### config.mk
export PLATFORM = ihp-sg13g2
export DESIGN_NAME = key_event_fifo
export DESIGN_NICKNAME = d
export VERILOG_FILES = /design/src/rtl/key_event_fifo.sv
export SDC_FILE = /design/constraint.sdc
export NUM_CORES = 1
export LEC_CHECK = 0
export BUFFER_PORTS_ARGS = -buffer_cell sg13g2_buf_2
export CORE_UTILIZATION = 30
export DETAILED_ROUTE_END_ITERATION = 10
export PLACE_DENSITY = 0.55
export SLEW_MARGIN = 20
export SYNTH_ARGS = -nofsm -noshare
export SYNTH_HDL_FRONTEND = slang
export SYNTH_SLANG_ARGS = --single-unit
### constraint.sdc
create_clock -name CLK_LOW -period 1.3 [get_ports CLK_LOW]
set_input_delay 0.065 -clock CLK_LOW [delete_from_list [all_inputs] [get_ports CLK_LOW]]
set_output_delay 0.065 -clock CLK_LOW [all_outputs]
set_load 0.05 [all_outputs]
### src/rtl/key_event_fifo.sv
// Keystroke/encoder event FIFO between the scanner and the ARM: edge-detected
// capture, show-ahead registered read port, sticky overflow and interrupt.
module key_event_fifo #(
  parameter int DEPTH     = 16,
  parameter int ADDR_W    = 4,
  parameter bit IRQ_PULSE = 1'b0
) (
  input  logic              CLK_LOW,
  input  logic              RST,
  input  logic              KEY_CODE_INT,
  input  logic [7:0]        KEY_CODE_VALUE,
  input  logic              ARM_RD_EN,
  input  logic              ARM_CLR_OVF,
  output logic [7:0]        ARM_RD_DATA,
  output logic              ARM_IRQ,
  output logic [ADDR_W:0]   FIFO_COUNT,
  output logic              FIFO_EMPTY,
  output logic              FIFO_FULL,
  output logic              OVERFLOW
);

  localparam logic [ADDR_W:0]   DEPTH_CNT = (ADDR_W + 1)'(DEPTH);
  localparam logic [ADDR_W:0]   CNT_ONE   = (ADDR_W + 1)'(1);
  localparam logic [ADDR_W-1:0] PTR_ONE   = (ADDR_W)'(1);

  logic [7:0]        mem [DEPTH];
  logic [ADDR_W-1:0] wptr;
  logic [ADDR_W-1:0] rptr;
  logic              kint_d;

  logic              push_req;
  logic              pop_ok;
  logic              push_ok;
  logic              drop;
  logic [ADDR_W:0]   count_next;

  // Handshake: there is no back-pressure toward the scanner. A push is offered
  // by a KEY_CODE_INT rising edge and is accepted when the FIFO has room at that
  // edge (a same-cycle pop counts as room); otherwise the code is dropped and
  // OVERFLOW latches. ARM_RD_EN pops the head when non-empty and is a no-op
  // otherwise. Both strobes act on the rising edge where they are seen high.
  always_comb begin
    push_req = KEY_CODE_INT & ~kint_d;
    pop_ok   = ARM_RD_EN & ~FIFO_EMPTY;
    push_ok  = push_req & (~FIFO_FULL | pop_ok);
    drop     = push_req & FIFO_FULL & ~pop_ok;
  end

  always_comb begin
    count_next = FIFO_COUNT;
    case ({push_ok, pop_ok})
      2'b10:   count_next = FIFO_COUNT + CNT_ONE;
      2'b01:   count_next = FIFO_COUNT - CNT_ONE;
      default: count_next = FIFO_COUNT;
    endcase
  end

  // Storage is deliberately left out of reset; pointers alone define validity.
  always_ff @(posedge CLK_LOW) begin
    if (push_ok) begin
      mem[wptr] <= KEY_CODE_VALUE;
    end
  end

  always_ff @(posedge CLK_LOW or negedge RST) begin
    if (!RST) begin
      kint_d     <= 1'b0;
      wptr       <= '0;
      rptr       <= '0;
      FIFO_COUNT <= '0;
      FIFO_EMPTY <= 1'b1;
      FIFO_FULL  <= 1'b0;
    end else begin
      kint_d     <= KEY_CODE_INT;
      if (push_ok) begin
        wptr <= wptr + PTR_ONE;
      end
      if (pop_ok) begin
        rptr <= rptr + PTR_ONE;
      end
      FIFO_COUNT <= count_next;
      FIFO_EMPTY <= (count_next == '0);
      FIFO_FULL  <= (count_next == DEPTH_CNT);
    end
  end

  // Read data samples the settled head, so a fresh entry shows one edge later.
  always_ff @(posedge CLK_LOW or negedge RST) begin
    if (!RST) begin
      ARM_RD_DATA <= 8'h00;
    end else if (!FIFO_EMPTY) begin
      ARM_RD_DATA <= mem[rptr];
    end else begin
      ARM_RD_DATA <= 8'h00;
    end
  end

  // A drop in the same cycle as a clear keeps the flag set.
  always_ff @(posedge CLK_LOW or negedge RST) begin
    if (!RST) begin
      OVERFLOW <= 1'b0;
    end else if (drop) begin
      OVERFLOW <= 1'b1;
    end else if (ARM_CLR_OVF) begin
      OVERFLOW <= 1'b0;
    end
  end

  always_ff @(posedge CLK_LOW or negedge RST) begin
    if (!RST) begin
      ARM_IRQ <= 1'b0;
    end else if (IRQ_PULSE) begin
      ARM_IRQ <= push_ok;
    end else begin
      ARM_IRQ <= (count_next != '0);
    end
  end

endmodule
### ihp-sg13g2_excerpts/config.mk
# From ihp-sg13g2/config.mk (excerpt)
# The design's config.mk overrides what is set with ?=.
export DONT_USE_CELLS += \
sg13g2_lgcp_1 \
sg13g2_sighold \
sg13g2_slgcp_1 \
sg13g2_dfrbp_2
export CORE_MARGIN ?= 17.5
export PLACE_DENSITY ?= 0.65
export MIN_ROUTING_LAYER    ?= Metal2
export MAX_ROUTING_LAYER    ?= Metal5
### ihp-sg13g2_excerpts/tech.lef
# From ihp-sg13g2/lef/sg13g2_tech.lef (excerpt)
LAYER Metal1
  TYPE ROUTING ;
  DIRECTION HORIZONTAL ;
  PITCH 0.42 ;
  WIDTH 0.16 ;
END Metal1
LAYER Metal2
  TYPE ROUTING ;
  DIRECTION VERTICAL ;
  PITCH 0.48 ;
  WIDTH 0.20 ;
END Metal2
LAYER Metal3
  TYPE ROUTING ;
  DIRECTION HORIZONTAL ;
  PITCH 0.42 ;
  WIDTH 0.20 ;
END Metal3
LAYER Metal4
  TYPE ROUTING ;
  DIRECTION VERTICAL ;
  PITCH 0.48 ;
  WIDTH 0.20 ;
END Metal4
LAYER Metal5
  TYPE ROUTING ;
  DIRECTION HORIZONTAL ;
  PITCH 0.42 ;
  WIDTH 0.20 ;
END Metal5
# From ihp-sg13g2/lef/sg13g2_stdcell.lef (excerpt)
SITE CoreSite
  CLASS CORE ;
  SIZE 0.48 BY 3.78 ;
END CoreSite
### ihp-sg13g2_excerpts/setRC.tcl
# From ihp-sg13g2/setRC.tcl (excerpt)
# Resistance in kohm and capacitance in pF, per um of wire. Final timing uses extracted values instead.
set_layer_rc -layer Metal2 -resistance 2.53519E-03 -capacitance 1.69121E-04
set_layer_rc -layer Metal3 -resistance 1.54329E-03 -capacitance 1.82832E-04
set_layer_rc -layer Metal4 -resistance 6.31424E-04 -capacitance 1.66454E-04
set_layer_rc -layer Metal5 -resistance 6.84051E-04 -capacitance 8.57431E-05
set_wire_rc -signal -resistance 2.07259E-03 -capacitance 1.73072E-04
set_wire_rc -clock -resistance 2.48603E-03 -capacitance 1.44812E-04
### ihp-sg13g2_excerpts/cells.lib
/* Parts of the Liberty data used for synthesis and timing (excerpt, values as in the source).
   Cells: for some kinds of gate, the type with the most total area after synthesis (run 1). Some
   cells of the worst setup path after synthesis (run 1) are included. Some of that path's arcs have
   their delay table, in full. Of an arc's conditions, only those that set its delay on the path are
   kept. Further tables are examples, with their first few index points only. Everything else is
   left out. */
/* ihp-sg13g2/lib/sg13g2_stdcell_typ_1p20V_25C.lib */
library (sg13g2_stdcell_typ_1p20V_25C) {
  delay_model : table_lookup;
  capacitive_load_unit (1,pf);
  leakage_power_unit : "1pW";
  time_unit : "1ns";
  voltage_unit : "1V";
  input_threshold_pct_fall : 50;
  input_threshold_pct_rise : 50;
  nom_temperature : 25;
  nom_voltage : 1.2;
  output_threshold_pct_fall : 50;
  output_threshold_pct_rise : 50;
  slew_lower_threshold_pct_fall : 20;
  slew_lower_threshold_pct_rise : 20;
  slew_upper_threshold_pct_fall : 80;
  slew_upper_threshold_pct_rise : 80;
  operating_conditions (sg13g2_stdcell_typ_1p20V_25C) {
    process : 1;
    temperature : 25;
    voltage : 1.2;
  }
  lu_table_template (TIMING_DELAY_7x7ds1) {
    variable_1 : input_net_transition;
    variable_2 : total_output_net_capacitance;
  }
  power_lut_template (passive_POWER_7x1ds1) {
    variable_1 : input_transition_time;
  }
  cell (sg13g2_a22oi_1) {
    area : 10.8486;
    cell_leakage_power : 138.865;
    pin (Y) {
      direction : "output";
      function : "!((A1*A2)+(B1*B2))";
    }
    pin (A1) {
      direction : "input";
      capacitance : 0.00310361;
    }
    pin (A2) {
      direction : "input";
      capacitance : 0.00309569;
    }
    pin (B1) {
      direction : "input";
      capacitance : 0.00303787;
    }
    pin (B2) {
      direction : "input";
      capacitance : 0.00301539;
    }
  }
  cell (sg13g2_buf_16) {
    area : 45.36;
    pin (X) {
      direction : "output";
      function : "A";
      timing () {
        related_pin : "A";
        timing_sense : positive_unate;
        timing_type : combinational;
        cell_rise (TIMING_DELAY_7x7ds1) {
          index_1 ("0.0186, 0.0966, 0.174, 0.3294, 0.6408, 1.263, 2.5074");
          index_2 ("0.001, 0.3744, 0.624, 1.0368, 1.728, 2.88, 4.8");
          values ( \
            "0.0559696, 0.129942, 0.174003, 0.246122, 0.366899, 0.567565, 0.901839", \
            "0.09361, 0.168776, 0.212744, 0.284899, 0.405533, 0.606663, 0.940961", \
            "0.118026, 0.195208, 0.238981, 0.311206, 0.431669, 0.632459, 0.966917", \
            "0.153532, 0.234971, 0.278392, 0.350112, 0.470125, 0.670778, 1.00496", \
            "0.20233, 0.294003, 0.336776, 0.408536, 0.527923, 0.72739, 1.06152", \
            "0.267844, 0.375442, 0.419163, 0.490642, 0.60992, 0.808407, 1.14129", \
            "0.357741, 0.487835, 0.534002, 0.609052, 0.728364, 0.926306, 1.25873" \
          );
        }
      }
    }
    pin (A) {
      direction : "input";
      capacitance : 0.0170499;
    }
  }
  cell (sg13g2_buf_4) {
    area : 14.5152;
    cell_leakage_power : 337.354;
    pin (X) {
      direction : "output";
      function : "A";
    }
    pin (A) {
      direction : "input";
      capacitance : 0.00370215;
    }
  }
  cell (sg13g2_dfrbpq_1) {
    area : 48.9888;
    cell_leakage_power : 510.516;
    pin (Q) {
      direction : "output";
      function : "IQ";
      timing () {
        related_pin : "CLK";
        timing_sense : non_unate;
        timing_type : rising_edge;
        cell_rise (TIMING_DELAY_7x7ds1) {
          index_1 ("0.0186, 0.0966, 0.174, 0.3294, 0.6408, 1.263, 2.5074");
          index_2 ("0.001, 0.0234, 0.039, 0.0648, 0.108, 0.18, 0.3");
          values ( \
            "0.156312, 0.221556, 0.264872, 0.336742, 0.456284, 0.655461, 0.98727", \
            "0.193883, 0.259702, 0.303134, 0.374646, 0.494267, 0.693571, 1.02603", \
            "0.219552, 0.28525, 0.328671, 0.400172, 0.519756, 0.718981, 1.05283", \
            "0.258003, 0.323679, 0.367198, 0.438686, 0.558207, 0.75734, 1.0894", \
            "0.313349, 0.378983, 0.422406, 0.494019, 0.613563, 0.812697, 1.14462", \
            "0.389671, 0.455303, 0.498808, 0.570266, 0.689911, 0.889149, 1.22102", \
            "0.492522, 0.55849, 0.601935, 0.673454, 0.793027, 0.992345, 1.32417" \
          );
        }
      }
    }
    pin (CLK) {
      direction : "input";
      capacitance : 0.00276968;
      internal_power () {
        rise_power (passive_POWER_7x1ds1) {
          index_1 ("0.0186, 0.0966, 0.174");
          values ( \
            "0.0110468, 0.0106605, 0.0106869" \
          );
        }
      }
    }
    pin (D) {
      direction : "input";
      capacitance : 0.00141962;
    }
    pin (RESET_B) {
      direction : "input";
      capacitance : 0.00508666;
    }
    ff (IQ,IQN) {
      clear : "RESET_B'";
      clocked_on : "CLK";
      next_state : "D";
    }
  }
  cell (sg13g2_mux2_1) {
    area : 18.144;
    cell_leakage_power : 246.339;
    pin (X) {
      direction : "output";
      function : "(!S*A0)+(S*A1)";
      timing () {
        related_pin : "S";
        timing_sense : negative_unate;
        timing_type : combinational;
        when : "(A0 * !A1)";
        cell_fall (TIMING_DELAY_7x7ds1) {
          index_1 ("0.0186, 0.0966, 0.174, 0.3294, 0.6408, 1.263, 2.5074");
          index_2 ("0.001, 0.0234, 0.039, 0.0648, 0.108, 0.18, 0.3");
          values ( \
            "0.138607, 0.204684, 0.240811, 0.299048, 0.395457, 0.555442, 0.821987", \
            "0.171992, 0.237997, 0.274246, 0.332492, 0.428918, 0.58914, 0.855724", \
            "0.193266, 0.259153, 0.295551, 0.353757, 0.450214, 0.610351, 0.876965", \
            "0.223782, 0.289763, 0.326061, 0.384371, 0.480781, 0.640974, 0.90745", \
            "0.268417, 0.334422, 0.370815, 0.429111, 0.525507, 0.685743, 0.952196", \
            "0.330238, 0.396961, 0.433315, 0.491585, 0.588106, 0.748273, 1.01484", \
            "0.412935, 0.481315, 0.517845, 0.576458, 0.672935, 0.833431, 1.0999" \
          );
        }
      }
    }
    pin (A0) {
      direction : "input";
      capacitance : 0.00278055;
    }
    pin (A1) {
      direction : "input";
      capacitance : 0.00288461;
    }
    pin (S) {
      direction : "input";
      capacitance : 0.00505031;
    }
  }
}
* Use of the excerpt's cells after synthesis (run 1) *
cells by type
  library cell      number  area (µm²)
  dfrbpq_1          154     7544.3
  mux2_1            131     2376.9
  buf_4             12      174.2
  a22oi_1           16      173.6
  buf_16            1       45.4
  other types (27)  158     2478.5
  total             472     12792.7

* Worst setup path after synthesis (run 1), arc by arc *
OpenSTA, ideal clock, no wires.

start of the path
  path kind = flip-flop to flip-flop
  launch clock arrival = 0.0000 ns

arc by arc
  library cell  pins      edges         slew at the input (ns)  load capacitance (pF)  arc delay (ns)  arrival at the output (ns)
  dfrbpq_1      CLK to Q  rise to rise  0.0000                  0.0173                 0.1948          0.1948
  buf_16        A to X    rise to rise  0.0798                  0.0241                 0.0902          0.2850
  nand2_2       B to Y    rise to fall  0.0229                  0.0255                 0.0886          0.3736
  a21oi_2       A2 to Y   fall to rise  0.0856                  0.0174                 0.1247          0.4983
  buf_8         A to X    rise to rise  0.1062                  0.0282                 0.1076          0.6059
  and4_1        D to X    rise to rise  0.0314                  0.0087                 0.1728          0.7787
  buf_8         A to X    rise to rise  0.0611                  0.0408                 0.0922          0.8709
  mux2_1        S to X    rise to fall  0.0353                  0.0014                 0.1470          1.0179

end of the path
  data arrival time = 1.0179 ns
  data required time = 1.1778 ns
  setup slack = 0.1598 ns

==> key figures, run 1 <==
Cells and area
  • Most frequent cells in the layout: 154 x dfrbpq_1, 131 x mux2_1, 128 x tiehi, 49 x buf_2, 37 x buf_8
  • Fraction of layout cells with a size suffix above 1: 15.93%
  • Antenna cell count: 0
  • Finished Layout Cells: 703
  • Reg area: 7544 um2
  • Fill count: 2541
  • Commonest non-fill, non-tap cell in the layout: dfrbpq_1
  • Area Growth Syn to Fin: 22.07%
  • Final #Nets: 712
  • Multi-input combinational cell area: 4616 um2
  • Post-route cell area: 15620 um2

Pwr
  • Clock power frac: 26.6%
  • Psw: 4.208 mW
  • Part of the power in registers: 50.8%
  • Logic pwr share: 22.6%
  • Peak supply drop: 0.008380 V
  • P_int: 15.50 mW
  • Design Power: 19.71 mW
  • Leak: 1761 nW
  • Sw frac: 21.35%
  • Power per cell area: 1262 nW/um2

Placement
  • Cell count after placement: 641
  • DP Worst Slack: 0.04739 ns
  • PortBufs: 29
  • Placed Instance Area: 13960 um2
  • Post-DP HPWL: 15950 um
  • GP Congestion: 0.4533

Drt
  • Vias: 4195
  • Metal4 wire len: 383 um
  • Wire length on Metal2: 12050 um
  • Starting DRT DRC Count: 177
  • Drt total wl: 22240 um
  • Drc violations: 0
  • Metal3 WL: 9810 um
  • Final ANT Viol Nets: 0
  • DR WL/cell: 31.64 um
  • First-pass DRT Iterations: 4
  • Routed vias/inst: 5.967

Critical path
  • CP Launch Type: flip-flop
  • WP data arrival: 1.45 ns
  • Largest stage delay, worst path: 0.19 ns
  • Cells on worst reg2reg path: 6
  • Crit path kind: flip-flop to flip-flop
  • CP max stage cell: dfrbpq_1
  • Critical path capture point type: flip-flop
  • CP required: 1.55 ns
  • WP depth: 6
  • Worst-path fanout max: 8
  • Largest delay contributor family on the critical path: buffers and inverters
  • Crit-path cells: nand2b_1, a21oi_2, buf_1, and4_1, buf_4, mux2_1
  • CP bufs+invs: 2

Synth
  • Synth area leaders: dfrbpq_1 59%, mux2_1 19%, mux4_1 9.5%
  • Yosys cell types: 32
  • #FFs+latches synth: 154
  • Ys Warns: 1
  • Register area share after synthesis: 58.97%
  • Synth top area share: 58.97%
  • Syn Inst Count: 472
  • Cell accounting for the most synthesized area: dfrbpq_1
  • Cell Area, Synth: 12790 um2
  • Avg Cell Area, Syn: 27.10 um2

Timing
  • Period utilization: 92.25%
  • RSZ-0062 raised after global routing: false
  • Worst Slack Setup Final: 0.1007 ns
  • Slew Limit Fails: 0
  • Final hold violations: 0
  • Pins over their fanout limit: 1
  • Worst slew pin tran: 0.2967 ns
  • Max-slew headroom: 88.17%
  • Tmin final: 1.199 ns
  • F_max: 833.8 MHz
  • Final clock skew: 0.003321 ns
  • Endpoints failing setup: 0
  • Setup TNS Final: 0 ns

Global route
  • Vias in the first global route: 4690
  • Metal3 Usage GRT: 8.492%
  • Metal2 global-route usage: 12.89%
  • Initial antenna violation count: 0
  • Global-route wire length before repair: 34470 um
  • Gr ovfl total: 0
  • GR Util Metal4: 0.1426%
  • GR peak layer: Metal2
  • GRT Total Usage: 5.270%
  • Largest net degree at the start of global routing: 17

Status
  • Failing checks: fanout limit
  • Status: finished, violations left

Flow run
  • # Max-Cap Violations: 0

Clock network
  • Worst skew pair latency: 0.37 ns
  • Clk buf depth: 3
  • CTS tree: done
  • H-tree depth: 5
  • Clk sink count: 154
  • CTS clk-pin slew, worst paths: 0.03 ns
  • CTS root buf: buf_8
  • Total CTS buffers: 49

Die
  • Die footprint: 58320 um2
  • Die height: 241.5 um
  • Std-Cell Rows: 54
  • Tap cells: 0
  • Starting density of the core: 30.44%
  • Num ports: 30
  • Die Wd: 241.5 um
  • Core ar.: 42030 um2

Hold path
  • Min-Delay Path Class: input port to flip-flop
  • WHS Path Cells: 3
==> path summary, 6_finish.rpt <==
check	to	slack, ns	startpoint
max in group asynchronous	ARM_RD_DATA[0]	0.68	RST
min	mem[6][1]	0.08	KEY_CODE_VALUE[1]
min reg2reg	OVERFLOW	0.29	OVERFLOW
max reg2reg	mem[13][4]	0.10	kint_d
max	mem[13][4]	0.10	kint_d
min in group asynchronous	OVERFLOW	0.27	RST
==> metal layers <==
layer / share of wire, % / vias up
Metal1: - / 2213
Metal2: 54 / 1935
Metal3: 44 / 47
Metal4: 1.7 / 0
Metal5: 0 / -
==> worst min-delay path, stage by stage <==
cell and delay (ns):
buf_2 0.07, buf_1 0.14, mux2_1 0.14
==> flip-flops by register name (all words and copies together), names as in the netlist <==
signal	count
OVERFLOW	1
FIFO_FULL	1
ARM_IRQ	1
rptr	4
kint_d	1
mem	128
ARM_RD_DATA	8
wptr	4
FIFO_EMPTY	1
FIFO_COUNT	5
==> cells by family after synthesis <==
logic type	count (synthesis)	synth area share (%)
other	1	0.05673
flip-flops	154	58.97
AO/OA/AOI/OAI	24	1.995
multiplexers	163	28.11
AND/OR/NAND/NOR	62	4.482
buffers and inverters	55	4.907
XOR/XNOR	13	1.475
==> final cells by class <==
| type | count | share of cell area (%) |
|---|---|---|
| Clock buffer | 49 | 9.632 |
| Clock inverter | 6 | 0.2091 |
| Inverter | 6 | 0.2091 |
| Multi-Input combinational cell | 262 | 29.56 |
| Sequential cell | 154 | 48.31 |
| Tie cell | 128 | 5.949 |
| Timing Repair Buffer | 98 | 6.135 |
==> cell usage after synthesis <==
library cell / n
and2_1: 1
nor2_1: 8
nand3b_1: 1
a21oi_1: 2
tiehi: 1
a21o_1: 1
nand4_1: 2
mux2_1: 131
xnor2_1: 9
and4_1: 4
nor3_1: 4
nand3_1: 18
buf_8: 6
buf_4: 12
or3_2: 1
nor3_2: 1
nand2b_1: 1
o21ai_1: 4
nand2_2: 1
inv_1: 6
nor2b_2: 1
a21oi_2: 1
a22oi_1: 16
mux4_1: 32
dfrbpq_1: 154
nor2b_1: 5
buf_2: 9
nand2_1: 13
buf_16: 1
buf_1: 21
nor4_1: 1
xor2_1: 4
==> metrics by stage <==
step           hold WS (ns)  util [%]
4_1_cts             0.06739     37.13
6_report            0.08386     37.15
5_1_grt             0.07887     37.15
3_5_place_dp         0.1839     33.20
3_3_place_gp         0.1782     33.20
2_1_floorplan       0.09723         -
==> power by group through the flow <==
| stage | clock network, mW | registers (mW) | logic [mW] |
|---|---|---|---|
| floorplan | 0 | 9.98 | 3.33 |
| global placement | 0 | 10.0 | 4.39 |
| detailed placement | 0 | 10.1 | 4.43 |
| CTS | 5.32 | 10.0 | 4.48 |
| global route | 5.55 | 10.2 | 4.77 |
| finish | 5.24 | 10.0 | 4.45 |
==> timing repair <==
action / CTS / global route
endpoints found under the hold margin: 18 / 0
resized for setup: 0 / 5
setup buffers: 0 / 0
setup endpoints to repair: 0 / 59
hold buffers: 7 / 0
No activity file was read; power rests on OpenSTA's default activity.
==> inputs of run 2 (changes only) <==
--- a/config.mk
+++ b/config.mk
@@ -6,6 +6,7 @@
 export NUM_CORES = 1
 export LEC_CHECK = 0
 export BUFFER_PORTS_ARGS = -buffer_cell sg13g2_buf_2
+export CORE_ASPECT_RATIO = 1.5
 export CORE_UTILIZATION = 30
 export DETAILED_ROUTE_END_ITERATION = 10
 export PLACE_DENSITY = 0.55
==> run 2 against run 1 <==
Net effect: the run still ends with fanout limit unresolved; sequential power hardly changed; die area is 0.51% higher; combinational power is 3% lower; clock power is 0.8% higher; global-route usage is 0.060 points higher; sequential cell count stayed put; wire length is 0.28% lower; critical path depth is 2 lower; first-iteration DRC count is 11% lower; cell count is 0.71% higher; largest power group unchanged.
==> key figures, run 2 (synthesis gave the netlist of run 1 again) <==
Clock network
  • Clk sink count: 154 (unchanged)
  • CTS tree: done
  • CTS root buf: buf_8
  • Post-CTS Setup Inserts: 0 (unchanged)
  • H-tree depth: 5 (unchanged)
  • Worst skew pair latency: 0.37 ns (about the same)
  • Clk buf depth: 3 (unchanged)
  • CTS clk-pin slew, worst paths: 0.03 ns (about the same)
  • Total CTS buffers: 49 (unchanged)

Timing
  • Final clock skew: 0.01181 ns (+0.008489 ns)
  • Max-slew headroom: 84.56% (-3.6 points)
  • Pins over their fanout limit: 1 (unchanged)
  • RSZ-0062 raised after global routing: false
  • Final hold violations: 0 (unchanged)
  • Tmin final: 1.199 ns (-0.0004810 ns)
  • Endpoints failing setup: 0 (unchanged)
  • Period utilization: 92.22% (about the same)
  • Setup TNS Final: 0 ns (unchanged)
  • F_max: 834.1 MHz (about the same)
  • Slew Limit Fails: 0 (unchanged)
  • Worst slew pin tran: 0.3871 ns (+0.09038 ns)

Cells and area
  • Antenna cell count: 0 (unchanged)
  • Finished Layout Cells: 708 (+0.71%)
  • Top reg by flops: mem
  • Final #Nets: 717 (+0.70%)
  • Most frequent cells in the layout: 154 x dfrbpq_1, 131 x mux2_1, 128 x tiehi, 46 x buf_2, 43 x buf_1
  • Fraction of layout cells with a size suffix above 1: 14.83% (-1.1 points)
  • Layout Utilization: 37.28% (+0.12 points)
  • Commonest non-fill, non-tap cell in the layout: dfrbpq_1
  • Top flop regs: mem: 128 flops, ARM_RD_DATA: 8 flops, FIFO_COUNT: 5 flops
  • Area Growth Syn to Fin: 22.12% (about the same)
  • Flip-flop count of the largest register after layout: 128 (unchanged)

Pwr
  • Peak supply drop: 0.01783 V (+110%)
  • Logic pwr share: 22.0% (-0.6 points)
  • P_int: 15.43 mW (-0.42%)
  • Sw frac: 21.52% (+0.17 points)
  • Clock power frac: 26.9% (+0.3 points)
  • Leak: 1750 nW (-0.64%)
  • Psw: 4.233 mW (+0.61%)
  • Power per cell area: 1259 nW/um2 (-0.25%)
  • Part of the power in registers: 51.1% (+0.3 points)

Drt
  • Drc violations: 0 (unchanged)
  • Routed vias/inst: 5.895 (-1.2%)
  • Final ANT Viol Nets: 0 (unchanged)
  • DR WL/cell: 31.32 um (-0.99%)
  • Starting DRT DRC Count: 157 (-11%)
  • First-pass DRT Iterations: 4 (unchanged)
  • Drt total wl: 22180 um (-0.28%)
  • Vias: 4174 (-0.50%)

Placement
  • Cell count after placement: 644 (+0.47%)
  • Post-DP HPWL: 16520 um (+3.6%)
  • GP Congestion: 0.4355 (-3.9%)
  • PortBufs: 29 (unchanged)

Critical path
  • CP bufs+invs: 1 (-1)
  • Cells on worst reg2reg path: 4 (-2)
  • Worst-path fanout max: 7 (-1)
  • CP Launch Type: flip-flop
  • Critical path capture point type: flip-flop
  • CP max stage cell: dfrbpq_1
  • Largest stage delay, worst path: 0.33 ns (+0.14 ns)
  • Crit-path cells: buf_1, mux4_1, a22oi_1, nand2_1
  • CP required: 1.54 ns (about the same)
  • WP depth: 4 (-2)
  • Largest delay contributor family on the critical path: flip-flops
  • WP data arrival: 1.44 ns (about the same)
  • Crit path kind: flip-flop to flip-flop

Hold path
  • Min-Delay Path Class: input port to flip-flop
  • WHS Path Cells: 3 (unchanged)

Die
  • Std-Cell Rows: 66 (+22%)
  • Starting density of the core: 30.52% (+0.087 points)
  • Die footprint: 58620 um2 (+0.51%)
  • Num ports: 30 (unchanged)
  • Die Wd: 203.6 um (-16%)
  • Core ar.: 41910 um2 (-0.29%)
  • Die height: 287.9 um (+19%)
  • Tap cells: 0 (unchanged)

Status
  • Failing checks: fanout limit
  • Status: finished, violations left

Flow run
  • # Max-Cap Violations: 0 (unchanged)

Global route
  • Gr ovfl total: 0 (unchanged)
  • Initial antenna violation count: 0 (unchanged)
  • GRT Total Usage: 5.330% (+0.060 points)
  • Vias in the first global route: 4640 (-1.1%)
  • Global-route wire length before repair: 34440 um (about the same)
  • Largest net degree at the start of global routing: 17 (unchanged)
-- run 2: area by class of cell --
| type | count | area, um2 |
|---|---|---|
| Multi-Input combinational cell | 262 | 4614 |
| Tie cell | 128 | 929.0 |
| Clock inverter | 6 | 32.66 |
| Inverter | 6 | 32.66 |
| Fill cell | 2547 | 26290 |
| Sequential cell | 154 | 7544 |
| Timing Repair Buffer | 103 | 967.1 |
| Clock buffer | 49 | 1504 |
-- run 2: repair_timing --
item / CTS / global route
endpoints found under the setup margin: 0 / 18
hold endpoints to repair: 20 / 0
hold buffers: 9 / 0
gates resized for setup: 0 / 3
-- run 2: worst paths after layout --
| kind | start | to | slack (ns) |
|---|---|---|---|
| max in group asynchronous | RST | ARM_RD_DATA[7] | 0.66 |
| setup / recovery | rptr[0] | ARM_RD_DATA[1] | 0.10 |
| setup reg to reg | rptr[0] | ARM_RD_DATA[1] | 0.10 |
| hold / removal | KEY_CODE_VALUE[5] | mem[13][5] | 0.07 |
| min in group asynchronous | RST | OVERFLOW | 0.33 |
| hold reg to reg | FIFO_COUNT[4] | FIFO_COUNT[4] | 0.29 |
-- run 2: worst reg2reg max path, stage delays in order (launching register included) --
cell and delay (ns):
dfrbpq_1 0.33, buf_1 0.22, mux4_1 0.27, a22oi_1 0.16
nand2_1 0.10
-- run 2: power groups by stage --
stage | clock, mW | combinational (mW) | sequential (mW)
6_report | 5.28 | 4.33 | 10.1
3_3_place_gp | 0 | 4.25 | 10.1
5_1_grt | 5.60 | 4.64 | 10.2
2_1_floorplan | 0 | 3.33 | 9.98
3_5_place_dp | 0 | 4.30 | 10.1
4_1_cts | 5.37 | 4.36 | 10.1
-- run 2: per-stage QoR --
step	total power [mW]	area (um2)	hold WS (ns)	setup slack, ns
floorplan	13.31	13720	0.09723	0.1598
global placement	14.31	13930	0.1861	0.07631
detailed placement	14.43	13930	0.1877	0.07399
CTS	19.81	15620	0.04668	0.07365
global route	20.47	15620	0.04437	0.01023
finish	19.67	15620	0.07024	0.1012
-- run 2: layer usage --
layer / track usage [%] / wire [um] / share of wire, % / vias to the layer above
Metal1: - / - / - / 2225
Metal3: 7.122 / 8288 / 37 / 36
Metal5: 0 / 0 / 0 / -
Metal4: 0 / 179 / 0.81 / 0
Metal2: 15.20 / 13710 / 62 / 1913
